### config.mk
export PLATFORM = ihp-sg13g2
export DESIGN_NAME = control_multicycle
export DESIGN_NICKNAME = d
export VERILOG_FILES = /design/src/rtl/control_multicycle.sv
export SDC_FILE = /design/constraint.sdc
export NUM_CORES = 1
export LEC_CHECK = 0
export ABC_AREA = 1
export BUFFER_PORTS_ARGS = -buffer_cell sg13g2_buf_2
export CORE_ASPECT_RATIO = 0.75
export CORE_MARGIN = 20
export CORE_UTILIZATION = 33
export DETAILED_ROUTE_END_ITERATION = 8
export PLACE_DENSITY = 0.52
export SYNTH_ARGS = -nofsm -noshare
export SYNTH_HDL_FRONTEND = slang
export SYNTH_SLANG_ARGS = --single-unit
### constraint.sdc
create_clock -name clk -period 2.8 [get_ports clk]
set_clock_uncertainty 0.2 [all_clocks]
set_input_delay 0 -clock clk [delete_from_list [all_inputs] [get_ports clk]]
set_output_delay 0 -clock clk [all_outputs]
set_load 0.1 [all_outputs]
### src/rtl/control_multicycle.sv
// Multicycle MIPS control unit: Moore FSM with memory-ready stalls and a retired-instruction counter.
// Define CTRL_IMM_EN to enable the addi/andi/ori/slti path (IMM_EXEC/IMM_WB states).
module control_multicycle #(
  parameter int ALU_CTRL_W = 4,
  parameter int CNT_W      = 32
) (
  input  logic                  clk,
  input  logic                  rst,
  input  logic [5:0]            op,
  input  logic [5:0]            funct,
  input  logic                  zero,
  input  logic                  mem_ready,
  output logic                  pc_write,
  output logic                  pc_write_cond,
  output logic                  i_or_d,
  output logic                  mem_read,
  output logic                  mem_write,
  output logic                  ir_write,
  output logic                  mem_to_reg,
  output logic                  reg_dest,
  output logic                  reg_write,
  output logic                  alu_src_a,
  output logic [1:0]            alu_src_b,
  output logic [1:0]            pc_src,
  output logic [ALU_CTRL_W-1:0] alu_ctrl,
  output logic [3:0]            state,
  output logic                  instr_done,
  output logic                  illegal,
  output logic [CNT_W-1:0]      instr_cnt
);

  typedef enum logic [3:0] {
    S_FETCH    = 4'd0,
    S_DECODE   = 4'd1,
    S_MEM_ADDR = 4'd2,
    S_MEM_RD   = 4'd3,
    S_MEM_WB   = 4'd4,
    S_MEM_WR   = 4'd5,
    S_EXEC     = 4'd6,
    S_R_WB     = 4'd7,
    S_BRANCH   = 4'd8,
    S_JUMP     = 4'd9,
    S_IMM_EXEC = 4'd10,
    S_IMM_WB   = 4'd11
  } state_t;

  localparam logic [5:0] OP_RTYPE = 6'b000000;
  localparam logic [5:0] OP_LW    = 6'b100011;
  localparam logic [5:0] OP_SW    = 6'b101011;
  localparam logic [5:0] OP_BEQ   = 6'b000100;
  localparam logic [5:0] OP_J     = 6'b000010;
  localparam logic [5:0] OP_ADDI  = 6'b001000;
  localparam logic [5:0] OP_ANDI  = 6'b001100;
  localparam logic [5:0] OP_ORI   = 6'b001101;
  localparam logic [5:0] OP_SLTI  = 6'b001010;

  localparam logic [3:0] ALU_AND = 4'b0000;
  localparam logic [3:0] ALU_OR  = 4'b0001;
  localparam logic [3:0] ALU_ADD = 4'b0010;
  localparam logic [3:0] ALU_SUB = 4'b0110;
  localparam logic [3:0] ALU_SLT = 4'b0111;
  localparam logic [3:0] ALU_NOR = 4'b1100;

  state_t           state_reg, state_next;
  logic [CNT_W-1:0] cnt_reg;
  logic [3:0]       alu_op;

  // The zero flag is consumed by the datapath together with pc_write_cond.
  logic unused_zero;
  assign unused_zero = zero;

  always_comb begin
    state_next    = S_FETCH;
    pc_write      = 1'b0;
    pc_write_cond = 1'b0;
    i_or_d        = 1'b0;
    mem_read      = 1'b0;
    mem_write     = 1'b0;
    ir_write      = 1'b0;
    mem_to_reg    = 1'b0;
    reg_dest      = 1'b0;
    reg_write     = 1'b0;
    alu_src_a     = 1'b0;
    alu_src_b     = 2'b00;
    pc_src        = 2'b00;
    alu_op        = 4'b0000;
    instr_done    = 1'b0;
    illegal       = 1'b0;
    case (state_reg)
      S_FETCH: begin
        mem_read   = 1'b1;
        alu_src_b  = 2'b01;
        alu_op     = ALU_ADD;
        ir_write   = mem_ready;
        pc_write   = mem_ready;
        state_next = mem_ready ? S_DECODE : S_FETCH;
      end
      S_DECODE: begin
        alu_src_b = 2'b11;
        alu_op    = ALU_ADD;
        case (op)
          OP_RTYPE:     state_next = S_EXEC;
          OP_LW, OP_SW: state_next = S_MEM_ADDR;
          OP_BEQ:       state_next = S_BRANCH;
          OP_J:         state_next = S_JUMP;
`ifdef CTRL_IMM_EN
          OP_ADDI, OP_ANDI, OP_ORI, OP_SLTI: state_next = S_IMM_EXEC;
`endif
          default: begin
            illegal    = 1'b1;
            state_next = S_FETCH;
          end
        endcase
      end
      S_MEM_ADDR: begin
        alu_src_a  = 1'b1;
        alu_src_b  = 2'b10;
        alu_op     = ALU_ADD;
        state_next = (op == OP_SW) ? S_MEM_WR : S_MEM_RD;
      end
      S_MEM_RD: begin
        mem_read   = 1'b1;
        i_or_d     = 1'b1;
        state_next = mem_ready ? S_MEM_WB : S_MEM_RD;
      end
      S_MEM_WB: begin
        reg_write  = 1'b1;
        mem_to_reg = 1'b1;
        instr_done = 1'b1;
      end
      S_MEM_WR: begin
        mem_write  = 1'b1;
        i_or_d     = 1'b1;
        instr_done = mem_ready;
        state_next = mem_ready ? S_FETCH : S_MEM_WR;
      end
      S_EXEC: begin
        alu_src_a  = 1'b1;
        state_next = S_R_WB;
        case (funct)
          6'b100000: alu_op = ALU_ADD;
          6'b100010: alu_op = ALU_SUB;
          6'b100100: alu_op = ALU_AND;
          6'b100101: alu_op = ALU_OR;
          6'b101010: alu_op = ALU_SLT;
          6'b100111: alu_op = ALU_NOR;
          default: begin
            illegal    = 1'b1;
            state_next = S_FETCH;
          end
        endcase
      end
      S_R_WB: begin
        reg_write  = 1'b1;
        reg_dest   = 1'b1;
        instr_done = 1'b1;
      end
      S_BRANCH: begin
        alu_src_a     = 1'b1;
        alu_op        = ALU_SUB;
        pc_write_cond = 1'b1;
        pc_src        = 2'b01;
        instr_done    = 1'b1;
      end
      S_JUMP: begin
        pc_write   = 1'b1;
        pc_src     = 2'b10;
        instr_done = 1'b1;
      end
`ifdef CTRL_IMM_EN
      S_IMM_EXEC: begin
        alu_src_a  = 1'b1;
        alu_src_b  = 2'b10;
        state_next = S_IMM_WB;
        case (op)
          OP_ANDI: alu_op = ALU_AND;
          OP_ORI:  alu_op = ALU_OR;
          OP_SLTI: alu_op = ALU_SLT;
          default: alu_op = ALU_ADD;
        endcase
      end
      S_IMM_WB: begin
        reg_write  = 1'b1;
        instr_done = 1'b1;
      end
`endif
      default: state_next = S_FETCH;
    endcase
    // Reset abandons the instruction in flight: no strobe may leak out.
    if (rst) begin
      pc_write      = 1'b0;
      pc_write_cond = 1'b0;
      i_or_d        = 1'b0;
      mem_read      = 1'b0;
      mem_write     = 1'b0;
      ir_write      = 1'b0;
      mem_to_reg    = 1'b0;
      reg_dest      = 1'b0;
      reg_write     = 1'b0;
      alu_src_a     = 1'b0;
      alu_src_b     = 2'b00;
      pc_src        = 2'b00;
      alu_op        = 4'b0000;
      instr_done    = 1'b0;
      illegal       = 1'b0;
    end
  end

  always_comb begin
    alu_ctrl      = '0;
    alu_ctrl[3:0] = alu_op;
  end

  always_ff @(posedge clk) begin
    if (rst) begin
      state_reg <= S_FETCH;
      cnt_reg   <= '0;
    end else begin
      state_reg <= state_next;
      if (instr_done) cnt_reg <= cnt_reg + 1'b1;
    end
  end

  assign state     = state_reg;
  assign instr_cnt = cnt_reg;

endmodule

==> results.yml, run 1 <==
logic_synthesis:
  synth_top_flop_cell: "dfrbpq_1"
  gate_count_after_technology_mapping: 290
  post-synth-top-count-cell: "nor2_1"
  syn_area_sq_um: 3890
  synthTopCellsByArea: "dfrbpq_1 45%, nor2_1 9.9%, nor3_1 8.9%, inv_1 5.6%, nand2_1 5.4%"
  post-synth-top-area-cell: "dfrbpq_1"
  synth_sequential_area_ratio_pct: 45.4
  synth-warning-count: 1
  synth_top_cells_by_count: "53 x nor2_1, 40 x inv_1, 38 x nor3_1"
  yosys.area.top_type_share_pct: 45.4
  synth_seq_cells: 36
  average_cell_area_after_synthesis_sq_um: 13.4
  ys_types: 27
grt:
  grt_pass1_vias: 2238
  overall_fraction_of_global_route_tracks_in_use_pct: 5.49
  global_route_wire_length_before_repair_um: 13500
  antenna_found_initial: 0
  grt_max_degree: 9
  grt_remaining_overflow: 0
timing:
  rsz_0062_raised_after_global_routing: "false"
  min_period_over_period_pct: 89.8
  period_needed_ps: 2520
  setup_viol_count_final: 0
  maxSlewViolCount: 0
  maxClockFrequency_ghz: 0.398
  worst_slew_slack_as_a_fraction_of_its_limit_pct: 91.0
  final_hold_viol_count: 0
  tightestPinTransition_ps: 225
  final.setup.tns_ps: 0
  drv_fanout: 0
place:
  routabilityCongestion: 0.493
  port-buffer-count: 70
  placedCellCount: 397
  dp_hpwl_um: 6960
  place_area_sq_um: 4800
setup_path:
  regToRegStartpoint: "state[0]$_SDFF_PP0_"
  crit_path_max_fanout: 7
  rr_endpoint: "instr_cnt[24]$_SDFFE_PP0P_"
  critical-path-max-stage-delay_ps: 360
  setup.reg_to_reg.worst_slack_ps: 280
  critical_path.endpoint_type: "flip-flop"
  worst-endpoint-required_ps: 2690
  crit_start: "rst"
  timing_worst_setup_path_type: "in -> reg"
  crit_path_start_kind: "primary input"
  crit_slowest_cell: "dlygate4sd3_1"
  cp_data_arrival_time_ps: 2410
  critical_path_most_common_cell: "nand2_2"
  r2r_cells: 26
power:
  max-vdd-ir-drop_mv: 3.33
  power.sequential.fraction_pct: 66.6
  p_leak_nw: 395
  clock_power_share_pct: 25.9
  power.share.combinational_pct: 7.5
  net-switching-power_mw: 0.194
  switching_share_pct: 18.5
  design_power_mw: 1.05
  power_density_nw_per_um2: 200
  internal-power_mw: 0.852
floorplan:
  io_pins: 72
  initial_core_utilization_pct: 34.3
  die_height_um: 134
  design.core.area_sq_um: 11300
  std_cell_rows: 24
  num_tap_cells: 0
  die_outline_width_um: 165
  die-area_sq_um: 22100
route:
  drt_drc_violations_left: 0
  first_iter_violations: 93
  antenna_violating_nets_post_route: 0
  detailedRoute.firstPassIterationCount: 4
  route.detailed.vias_per_inst: 4.93
  totalWireLength_um: 8690
  via_count: 2122
  wire_per_inst_um: 20.2
cells_and_area:
  area_delta_synth_final_pct: 34.6
  fin_cells: 430
  finalInstanceArea_sq_um: 5230
  multi_input_area_sq_um: 1830
  drive_gt1_share_pct: 27.2
  num-fill-cells: 743
  final_net_count: 441
  sequential_cell_area_sq_um: 1770
  largest_register_ff_count: 32
  antenna_cells: 0
hold_path:
  worstHoldPathType: "in -> out"
  hold_path_end: "alu_ctrl[0]"
  min_from: "funct[1]"
  worst_hold_path.num_cells: 3
clock_network:
  clock_tree.buffer_depth: 2
  cts_root_buffer: "buf_4"
  tritoncts: "done"
  worstSkewPairLatency_ps: 230
  cts_buffers: 9
  number_of_h_tree_levels: 3
  clkSlewWorstSetupHoldPaths_ps: 40
  clock_sink_count: 36
run:
  drv.max_cap_violation_count: 0
status:
  status: "completed"
## layout make-up
cell class / count / share of cell area [%]
clock buffer: 12 / 2.91
clock inverter: 4 / 0.416
inverter: 45 / 4.92
multi-input combinational: 203 / 35.0
sequential: 36 / 33.8
tie: 36 / 4.99
timing repair buffer: 94 / 17.9
## worst max path at each step
stage	end	slack (ps)	depth (start not counted)
finish	instr_cnt[24]$_SDFFE_PP0P_	280	28
global route	instr_cnt[24]$_SDFFE_PP0P_	20	26
CTS	instr_cnt[24]$_SDFFE_PP0P_	250	26
detailed placement	instr_cnt[24]$_SDFFE_PP0P_	310	26
global placement	instr_cnt[24]$_SDFFE_PP0P_	330	26
floorplan	instr_cnt[25]$_SDFFE_PP0P_	-450	26
## cell usage in the layout, fill, tap and decap left out, drive strengths merged, types with 3 or more instances in the layout
master / synthesis / routed
buf: 5 / 92
tiehi: 1 / 36
nand2b: 3 / 3
nand3: 9 / 9
dlygate4sd3: 0 / 14
nor3: 41 / 41
inv: 45 / 49
nand2: 39 / 39
nor2: 61 / 61
xnor2: 3 / 3
nand4: 4 / 4
o21ai: 7 / 7
a21oi: 14 / 14
dfrbpq: 36 / 36
nor2b: 13 / 13
## metal layers
metal / up-vias / track usage [%] / routed length (um)
Metal1: 1185 / - / -
Metal2: 914 / 13.1 / 4590
Metal3: 23 / 9.27 / 3980
Metal4: 0 / 0 / 112
Metal5: - / 0 / 0
## cell families (layout without fill, tap and decap cells)
family / count (synthesis) / after routing / synth area share [%]
simple gates: 175 / 175 / 39.4
buf+inv: 50 / 155 / 7.56
flops: 36 / 36 / 45.4
compound gates: 23 / 23 / 5.65
xor+xnor: 5 / 5 / 1.87
other cells: 1 / 36 / 0.187
## power groups by stage
stage | clock network (mW) | registers, mW | logic [mW]
after floorplan | 0 | 0.710 | 0.0446
after global placement | 0 | 0.706 | 0.0702
after CTS | 0.280 | 0.697 | 0.0768
after detailed placement | 0 | 0.706 | 0.0703
final | 0.271 | 0.697 | 0.0787
after global routing | 0.301 | 0.695 | 0.0855
## worst max-delay path: cells and delay by family
| kind | cells | cell delay (ps) |
|---|---|---|
| simple gates | 23 | 1720 |
| buf+inv | 5 | 690 |
## what timing repair did
action | CTS | global route
endpoints found under the setup margin | 0 | 2
hold buffers | 14 | 0
resized for setup | 0 | 1
endpoints found under the hold margin | 6 | 0
setup buffers | 0 | 3
## metrics by stage
stage | utilization, % | worst slack [ps] | hold slack, ps
after floorplan | - | -449 | -81.5
after global placement | 42.4 | 335 | 31.9
after detailed placement | 42.4 | 308 | 25.9
after CTS | 46.0 | 253 | 113
after global routing | 46.2 | 17.6 | 134
final | 46.2 | 285 | 110
Power figures use the tool's default switching activity.
==> inputs of run 2 (changes only) <==
--- a/config.mk
+++ b/config.mk
@@ -5,13 +5,12 @@
 export SDC_FILE = /design/constraint.sdc
 export NUM_CORES = 1
 export LEC_CHECK = 0
-export ABC_AREA = 1
 export BUFFER_PORTS_ARGS = -buffer_cell sg13g2_buf_2
 export CORE_ASPECT_RATIO = 0.75
 export CORE_MARGIN = 20
 export CORE_UTILIZATION = 33
 export DETAILED_ROUTE_END_ITERATION = 8
-export PLACE_DENSITY = 0.52
+export PLACE_DENSITY = 0.51
 export SYNTH_ARGS = -nofsm -noshare
 export SYNTH_HDL_FRONTEND = slang
 export SYNTH_SLANG_ARGS = --single-unit
==> run 2 against run 1 <==
  * Setup slack improved by 140 ps
  * Hold slack lost 79 ps
  * Register-to-register slack better by 140 ps
  * Core utilization is 1.6 points lower
  * Synthesized area increased by 11%
  * Cell area is 5.9% higher
  * Critical path type is now reg -> reg
  * Sequential share of layout area fell by 2.0 points
  * Sequential cell count did not move
  * Largest power group unchanged
  * Non-clock buffer count up 5
  * Die area rose by 7.7%
==> results.yml, run 2 <==
cells_and_area:
  final_net_count: 444
  drive_gt1_share_pct: 19.8
  fin_cells: 430
  largest_register_ff_count: 32
  antenna_cells: 0
  area_delta_synth_final_pct: 28.9
  layout.cells.most_common_list: "70 x buf_2, 38 x o21ai_1, 36 x dfrbpq_1, 36 x tiehi, 30 x a21oi_1"
  fin_util_pct: 44.6
  final_common_cell: "buf_2"
setup_path:
  worst-endpoint-required_ps: 2710
  critical_path.endpoint_type: "flip-flop"
  cp_data_arrival_time_ps: 2290
  crit_path_max_fanout: 8
  crit_path_start_kind: "flip-flop"
  timing_worst_setup_path_type: "reg -> reg"
logic_synthesis:
  synth_top_flop_cell: "dfrbpq_1"
  yosys.area.top_type_share_pct: 41.0
  average_cell_area_after_synthesis_sq_um: 14.4
  synth_top_cells_by_count: "38 x o21ai_1, 36 x dfrbpq_1, 30 x a21oi_1"
  post-synth-top-area-cell: "dfrbpq_1"
  ys_types: 32
  post-synth-top-count-cell: "o21ai_1"
  synth-warning-count: 1
  synthTopCellsByArea: "dfrbpq_1 41%, o21ai_1 8.0%, a21oi_1 6.3%, or3_1 5.9%, nor2_1 3.4%"
  gate_count_after_technology_mapping: 299
  syn_area_sq_um: 4300
  synth_sequential_area_ratio_pct: 41.0
  synth_seq_cells: 36
timing:
  final.setup.tns_ps: 0
  rsz_0062_raised_after_global_routing: "false"
  maxSlewViolCount: 0
  maxClockFrequency_ghz: 0.421
  min_period_over_period_pct: 84.8
  drv_fanout: 0
  final_hold_viol_count: 0
  tightestPinTransition_ps: 376
  hold_ws_ps: 30.7
  period_needed_ps: 2370
  setup_viol_count_final: 0
  worst_slew_slack_as_a_fraction_of_its_limit_pct: 85.0
clock_network:
  clock_tree.buffer_depth: 2
  clock_sink_count: 36
  cts.repair_timing.setup_buffer_count: 0
  number_of_h_tree_levels: 3
  tritoncts: "done"
  cts_root_buffer: "buf_4"
  cts_buffers: 9
  worstSkewPairLatency_ps: 230
  clkSlewWorstSetupHoldPaths_ps: 40
  post_cts.resized_instances: 0
status:
  status: "completed"
route:
  detailedRoute.firstPassIterationCount: 4
  first_iter_violations: 92
  via_count: 2412
  route.detailed.vias_per_inst: 5.61
  wire_per_inst_um: 22.5
  antenna_violating_nets_post_route: 0
  totalWireLength_um: 9680
  drt_drc_violations_left: 0
floorplan:
  design.core.area_sq_um: 12400
  num_tap_cells: 0
  io_pins: 72
  die-area_sq_um: 23800
  std_cell_rows: 25
  die_height_um: 139
  initial_core_utilization_pct: 34.6
  die_outline_width_um: 172
grt:
  global_route_wire_length_before_repair_um: 15200
  grt_pass1_vias: 2478
  overall_fraction_of_global_route_tracks_in_use_pct: 5.62
  grt_remaining_overflow: 0
  antenna_found_initial: 0
  grt_max_degree: 9
run:
  drv.max_cap_violation_count: 0
power:
  p_leak_nw: 449
  max-vdd-ir-drop_mv: 1.36
  power_density_nw_per_um2: 186
place:
  routabilityCongestion: 0.507
  port-buffer-count: 70
  placedCellCount: 403
  dp_hpwl_um: 7580
hold_path:
  worstHoldPathType: "in -> reg"
[run 2: path summary, 6_finish.rpt]
check / slack [ps] / start / cells after the start / endpoint
worst max-delay path: 430 / state[0]$_SDFF_PP0_ / 8 / state[2]$_SDFF_PP0_
worst min-delay path: 30 / op[0] / 6 / state[1]$_SDFF_PP0_
worst max register to register: 430 / state[0]$_SDFF_PP0_ / 8 / state[2]$_SDFF_PP0_
worst min register to register: 140 / instr_cnt[11]$_SDFFE_PP0P_ / 2 / instr_cnt[11]$_SDFFE_PP0P_
[run 2: metal layers]
metal | GRT usage (%) | up-vias | routed length, um
Metal5 | 0 | - | 0
Metal1 | - | 1319 | -
Metal2 | 13.5 | 1059 | 5190
Metal3 | 9.36 | 34 | 4360
Metal4 | 0 | 0 | 139
[run 2: layout make-up]
type | instances | area, sq um
clock inverter | 4 | 21.8
fill | 802 | 6890
sequential | 36 | 1760
timing repair buffer | 99 | 973
multi-input combinational | 229 | 2300
clock buffer | 9 | 131
inverter | 17 | 92.5
tie | 36 | 261
[run 2: stage by stage]
stage | area (sq um) | power (mW) | setup slack, ps
floorplan | 4560 | 0.759 | 192
global placement | 5160 | 0.781 | 936
detailed placement | 5160 | 0.781 | 954
CTS | 5540 | 1.05 | 445
global route | 5540 | 1.07 | 285
finish | 5540 | 1.03 | 425
[run 2: worst max-delay path, stage by stage, from the launching register on]
cell and delay, ps:
dfrbpq_1 260, buf_1 170, nand2_1 140, nor3_1 160, dlygate4sd3_1 410, a22oi_1 70
dlygate4sd3_1 400, a21oi_1 70, dlygate4sd3_1 370
[run 2: logic make-up after synthesis]
kind of cell              Yosys count  share of synthesized area [%]
xor gates and xnor gates            7                           2.36
other                               1                          0.169
and+or+nand+nor                   144                           33.2
DFF                                36                           41.0
AOI/OAI and AO/OA                  75                           16.4
muxes                               3                           1.27
buffers and inverters              33                           5.57
[run 2: timing repair]
action / CTS / global route
hold endpoints to repair: 10 / 0
endpoints found under the setup margin: 0 / 0
hold buffers: 14 / 0
[run 2: report_power, final]
part	switching [mW]	internal (mW)
registers	0.00133	0.695
clock network	0.127	0.122
logic	0.0573	0.0285
total	0.185	0.846
==> inputs of run 3 (changes only) <==
--- a/config.mk
+++ b/config.mk
@@ -10,7 +10,7 @@
 export CORE_MARGIN = 20
 export CORE_UTILIZATION = 33
 export DETAILED_ROUTE_END_ITERATION = 8
-export PLACE_DENSITY = 0.51
+export PLACE_DENSITY = 0.53
 export SYNTH_ARGS = -nofsm -noshare
 export SYNTH_HDL_FRONTEND = slang
 export SYNTH_SLANG_ARGS = --single-unit
==> constraint.sdc (replaced) <==
create_clock -name clk -period 1.9 [get_ports clk]
set_clock_uncertainty 0.2 [all_clocks]
set_input_delay 0 -clock clk [delete_from_list [all_inputs] [get_ports clk]]
set_output_delay 0 -clock clk [all_outputs]
set_load 0.1 [all_outputs]
==> run 3 against run 2 <==
  * Via count rose by 1.2%
  * Die area did not move
  * Cell area rose by 1.9%
  * Clock-buffer cell count rose by 3
==> results.yml, run 3 (synthesis gave the netlist of run 2 again) <==
clock_network:
  clock_tree.buffer_depth: 2
  worstSkewPairLatency_ps: 230
  post_cts.resized_instances: 0
  tritoncts: "done"
  cts_buffers: 9
  cts.repair_timing.setup_buffer_count: 0
  number_of_h_tree_levels: 3
  clock_sink_count: 36
  clkSlewWorstSetupHoldPaths_ps: 40
  cts_root_buffer: "buf_4"
grt:
  grt_pass1_vias: 2468
  global_route_wire_length_before_repair_um: 15500
  grt_remaining_overflow: 0
  grtUsagemetal4_pct: 0
  antenna_found_initial: 0
  grt_max_degree: 9
  grt_use_metal3_pct: 9.97
  grt_use_metal2_pct: 13.6
  overall_fraction_of_global_route_tracks_in_use_pct: 5.82
  top_usage_layer: "Metal2"
setup_path:
  crit_path_max_fanout: 8
  timing_worst_setup_path_type: "reg -> reg"
  cp_data_arrival_time_ps: 1630
  critical_path.endpoint_type: "flip-flop"
  crit_path_start_kind: "flip-flop"
  worst-endpoint-required_ps: 1800
timing:
  final.setup.tns_ps: 0
  worst_slew_slack_as_a_fraction_of_its_limit_pct: 84.4
  min_period_over_period_pct: 91.0
  post-route-worst-setup-slack_ps: 171
  maxClockFrequency_ghz: 0.578
  period_needed_ps: 1730
  maxSlewViolCount: 0
  final_hold_viol_count: 0
  drv_fanout: 0
  setup_viol_count_final: 0
  rsz_0062_raised_after_global_routing: "false"
  tightestPinTransition_ps: 392
  hold_ws_ps: 36.9
place:
  routabilityCongestion: 0.507
  dp_hpwl_um: 8020
  port-buffer-count: 70
  placedCellCount: 410
  post-place-ws_ps: 287
cells_and_area:
  final_net_count: 450
  layout.cells.most_common_list: "70 x buf_2, 38 x o21ai_1, 36 x tiehi"
  num-fill-cells: 786
  multi_input_area_sq_um: 2330
  area_delta_synth_final_pct: 31.3
  final_common_cell: "buf_2"
  largest_register_ff_count: 32
  drive_gt1_share_pct: 21.9
  antenna_cells: 0
  fin_cells: 439
  sequential_cell_area_sq_um: 1770
status:
  status: "completed"
route:
  totalWireLength_um: 10100
  drt_drc_violations_left: 0
  detailedRoute.firstPassIterationCount: 4
  antenna_violating_nets_post_route: 0
  first_iter_violations: 115
  wire_per_inst_um: 22.9
  via_count: 2441
  route.detailed.vias_per_inst: 5.56
power:
  switching_share_pct: 18.3
  p_leak_nw: 443
  clock_power_share_pct: 25.3
  power_density_nw_per_um2: 274
  power.share.combinational_pct: 8.4
  net-switching-power_mw: 0.283
  design_power_mw: 1.55
  power.sequential.fraction_pct: 66.3
  internal-power_mw: 1.27
  max-vdd-ir-drop_mv: 2.04
floorplan:
  design.core.area_sq_um: 12400
  num_tap_cells: 0
  std_cell_rows: 25
  die_outline_width_um: 172
  initial_core_utilization_pct: 34.6
  die-area_sq_um: 23800
  io_pins: 72
  die_height_um: 139
run:
  drv.max_cap_violation_count: 0
hold_path:
  worstHoldPathType: "in -> reg"
[run 3: changes by cell type in the layout (fill, tap and decap cells not counted)]
cell and delta:
buf_1 +9, dfrbpq_2 +4, or2_1 -2, nor3_1 -4, nor3_2 +4, buf_4 +1, or2_2 +2, dlygate4sd3_1 -1
dfrbpq_1 -4
[run 3: area by class of cell]
| type | count | share of cell area (%) |
|---|---|---|
| clock buffer | 12 | 2.70 |
| clock inverter | 4 | 0.386 |
| inverter | 17 | 1.64 |
| multi-input combinational | 229 | 41.3 |
| sequential | 36 | 31.4 |
| tie | 36 | 4.63 |
| timing repair buffer | 105 | 18.0 |
[run 3: worst max-delay path, stage by stage (launching register included)]
cell	delay (ps)
dfrbpq_2	190
buf_1	140
nor3_1	350
nand3_1	170
nor4_1	150
dlygate4sd3_1	410
[run 3: power by group through the flow]
stage | clock, mW | combinational (mW) | sequential (mW)
after floorplan | 0 | 0.0751 | 1.04
after global placement | 0 | 0.112 | 1.04
after detailed placement | 0 | 0.114 | 1.04
after CTS | 0.406 | 0.128 | 1.03
after global routing | 0.441 | 0.140 | 1.03
final | 0.393 | 0.130 | 1.03
[run 3: through the flow]
stage          instance area [sq um]  utilization (%)
2_1_floorplan                   4600                -
3_3_place_gp                    5260             42.3
3_5_place_dp                    5260             42.3
4_1_cts                         5640             45.4
5_1_grt                         5640             45.4
6_report                        5640             45.4
[run 3: repair_timing]
item                                    in CTS  in global routing
hold buffers                                13                  0
hold endpoints to repair                    16                  0
endpoints found under the setup margin       0                  0
[run 3: final timing paths]
check | from | to | slack (ps) | cells after the start
worst max-delay path | state[2]$_SDFF_PP0_ | state[3]$_SDFF_PP0_ | 170 | 5
worst max register to register | state[2]$_SDFF_PP0_ | state[3]$_SDFF_PP0_ | 170 | 5
worst min-delay path | op[0] | state[1]$_SDFF_PP0_ | 40 | 6
worst min register to register | instr_cnt[16]$_SDFFE_PP0P_ | instr_cnt[16]$_SDFFE_PP0P_ | 140 | 2
[run 3: routing by layer]
metal / wire, um / share of wire [%] / up-vias
Metal4: 94 / 0.93 / 0
Metal2: 5310 / 53 / 1076
Metal5: 0 / 0 / -
Metal3: 4670 / 46 / 23
Metal1: - / - / 1342
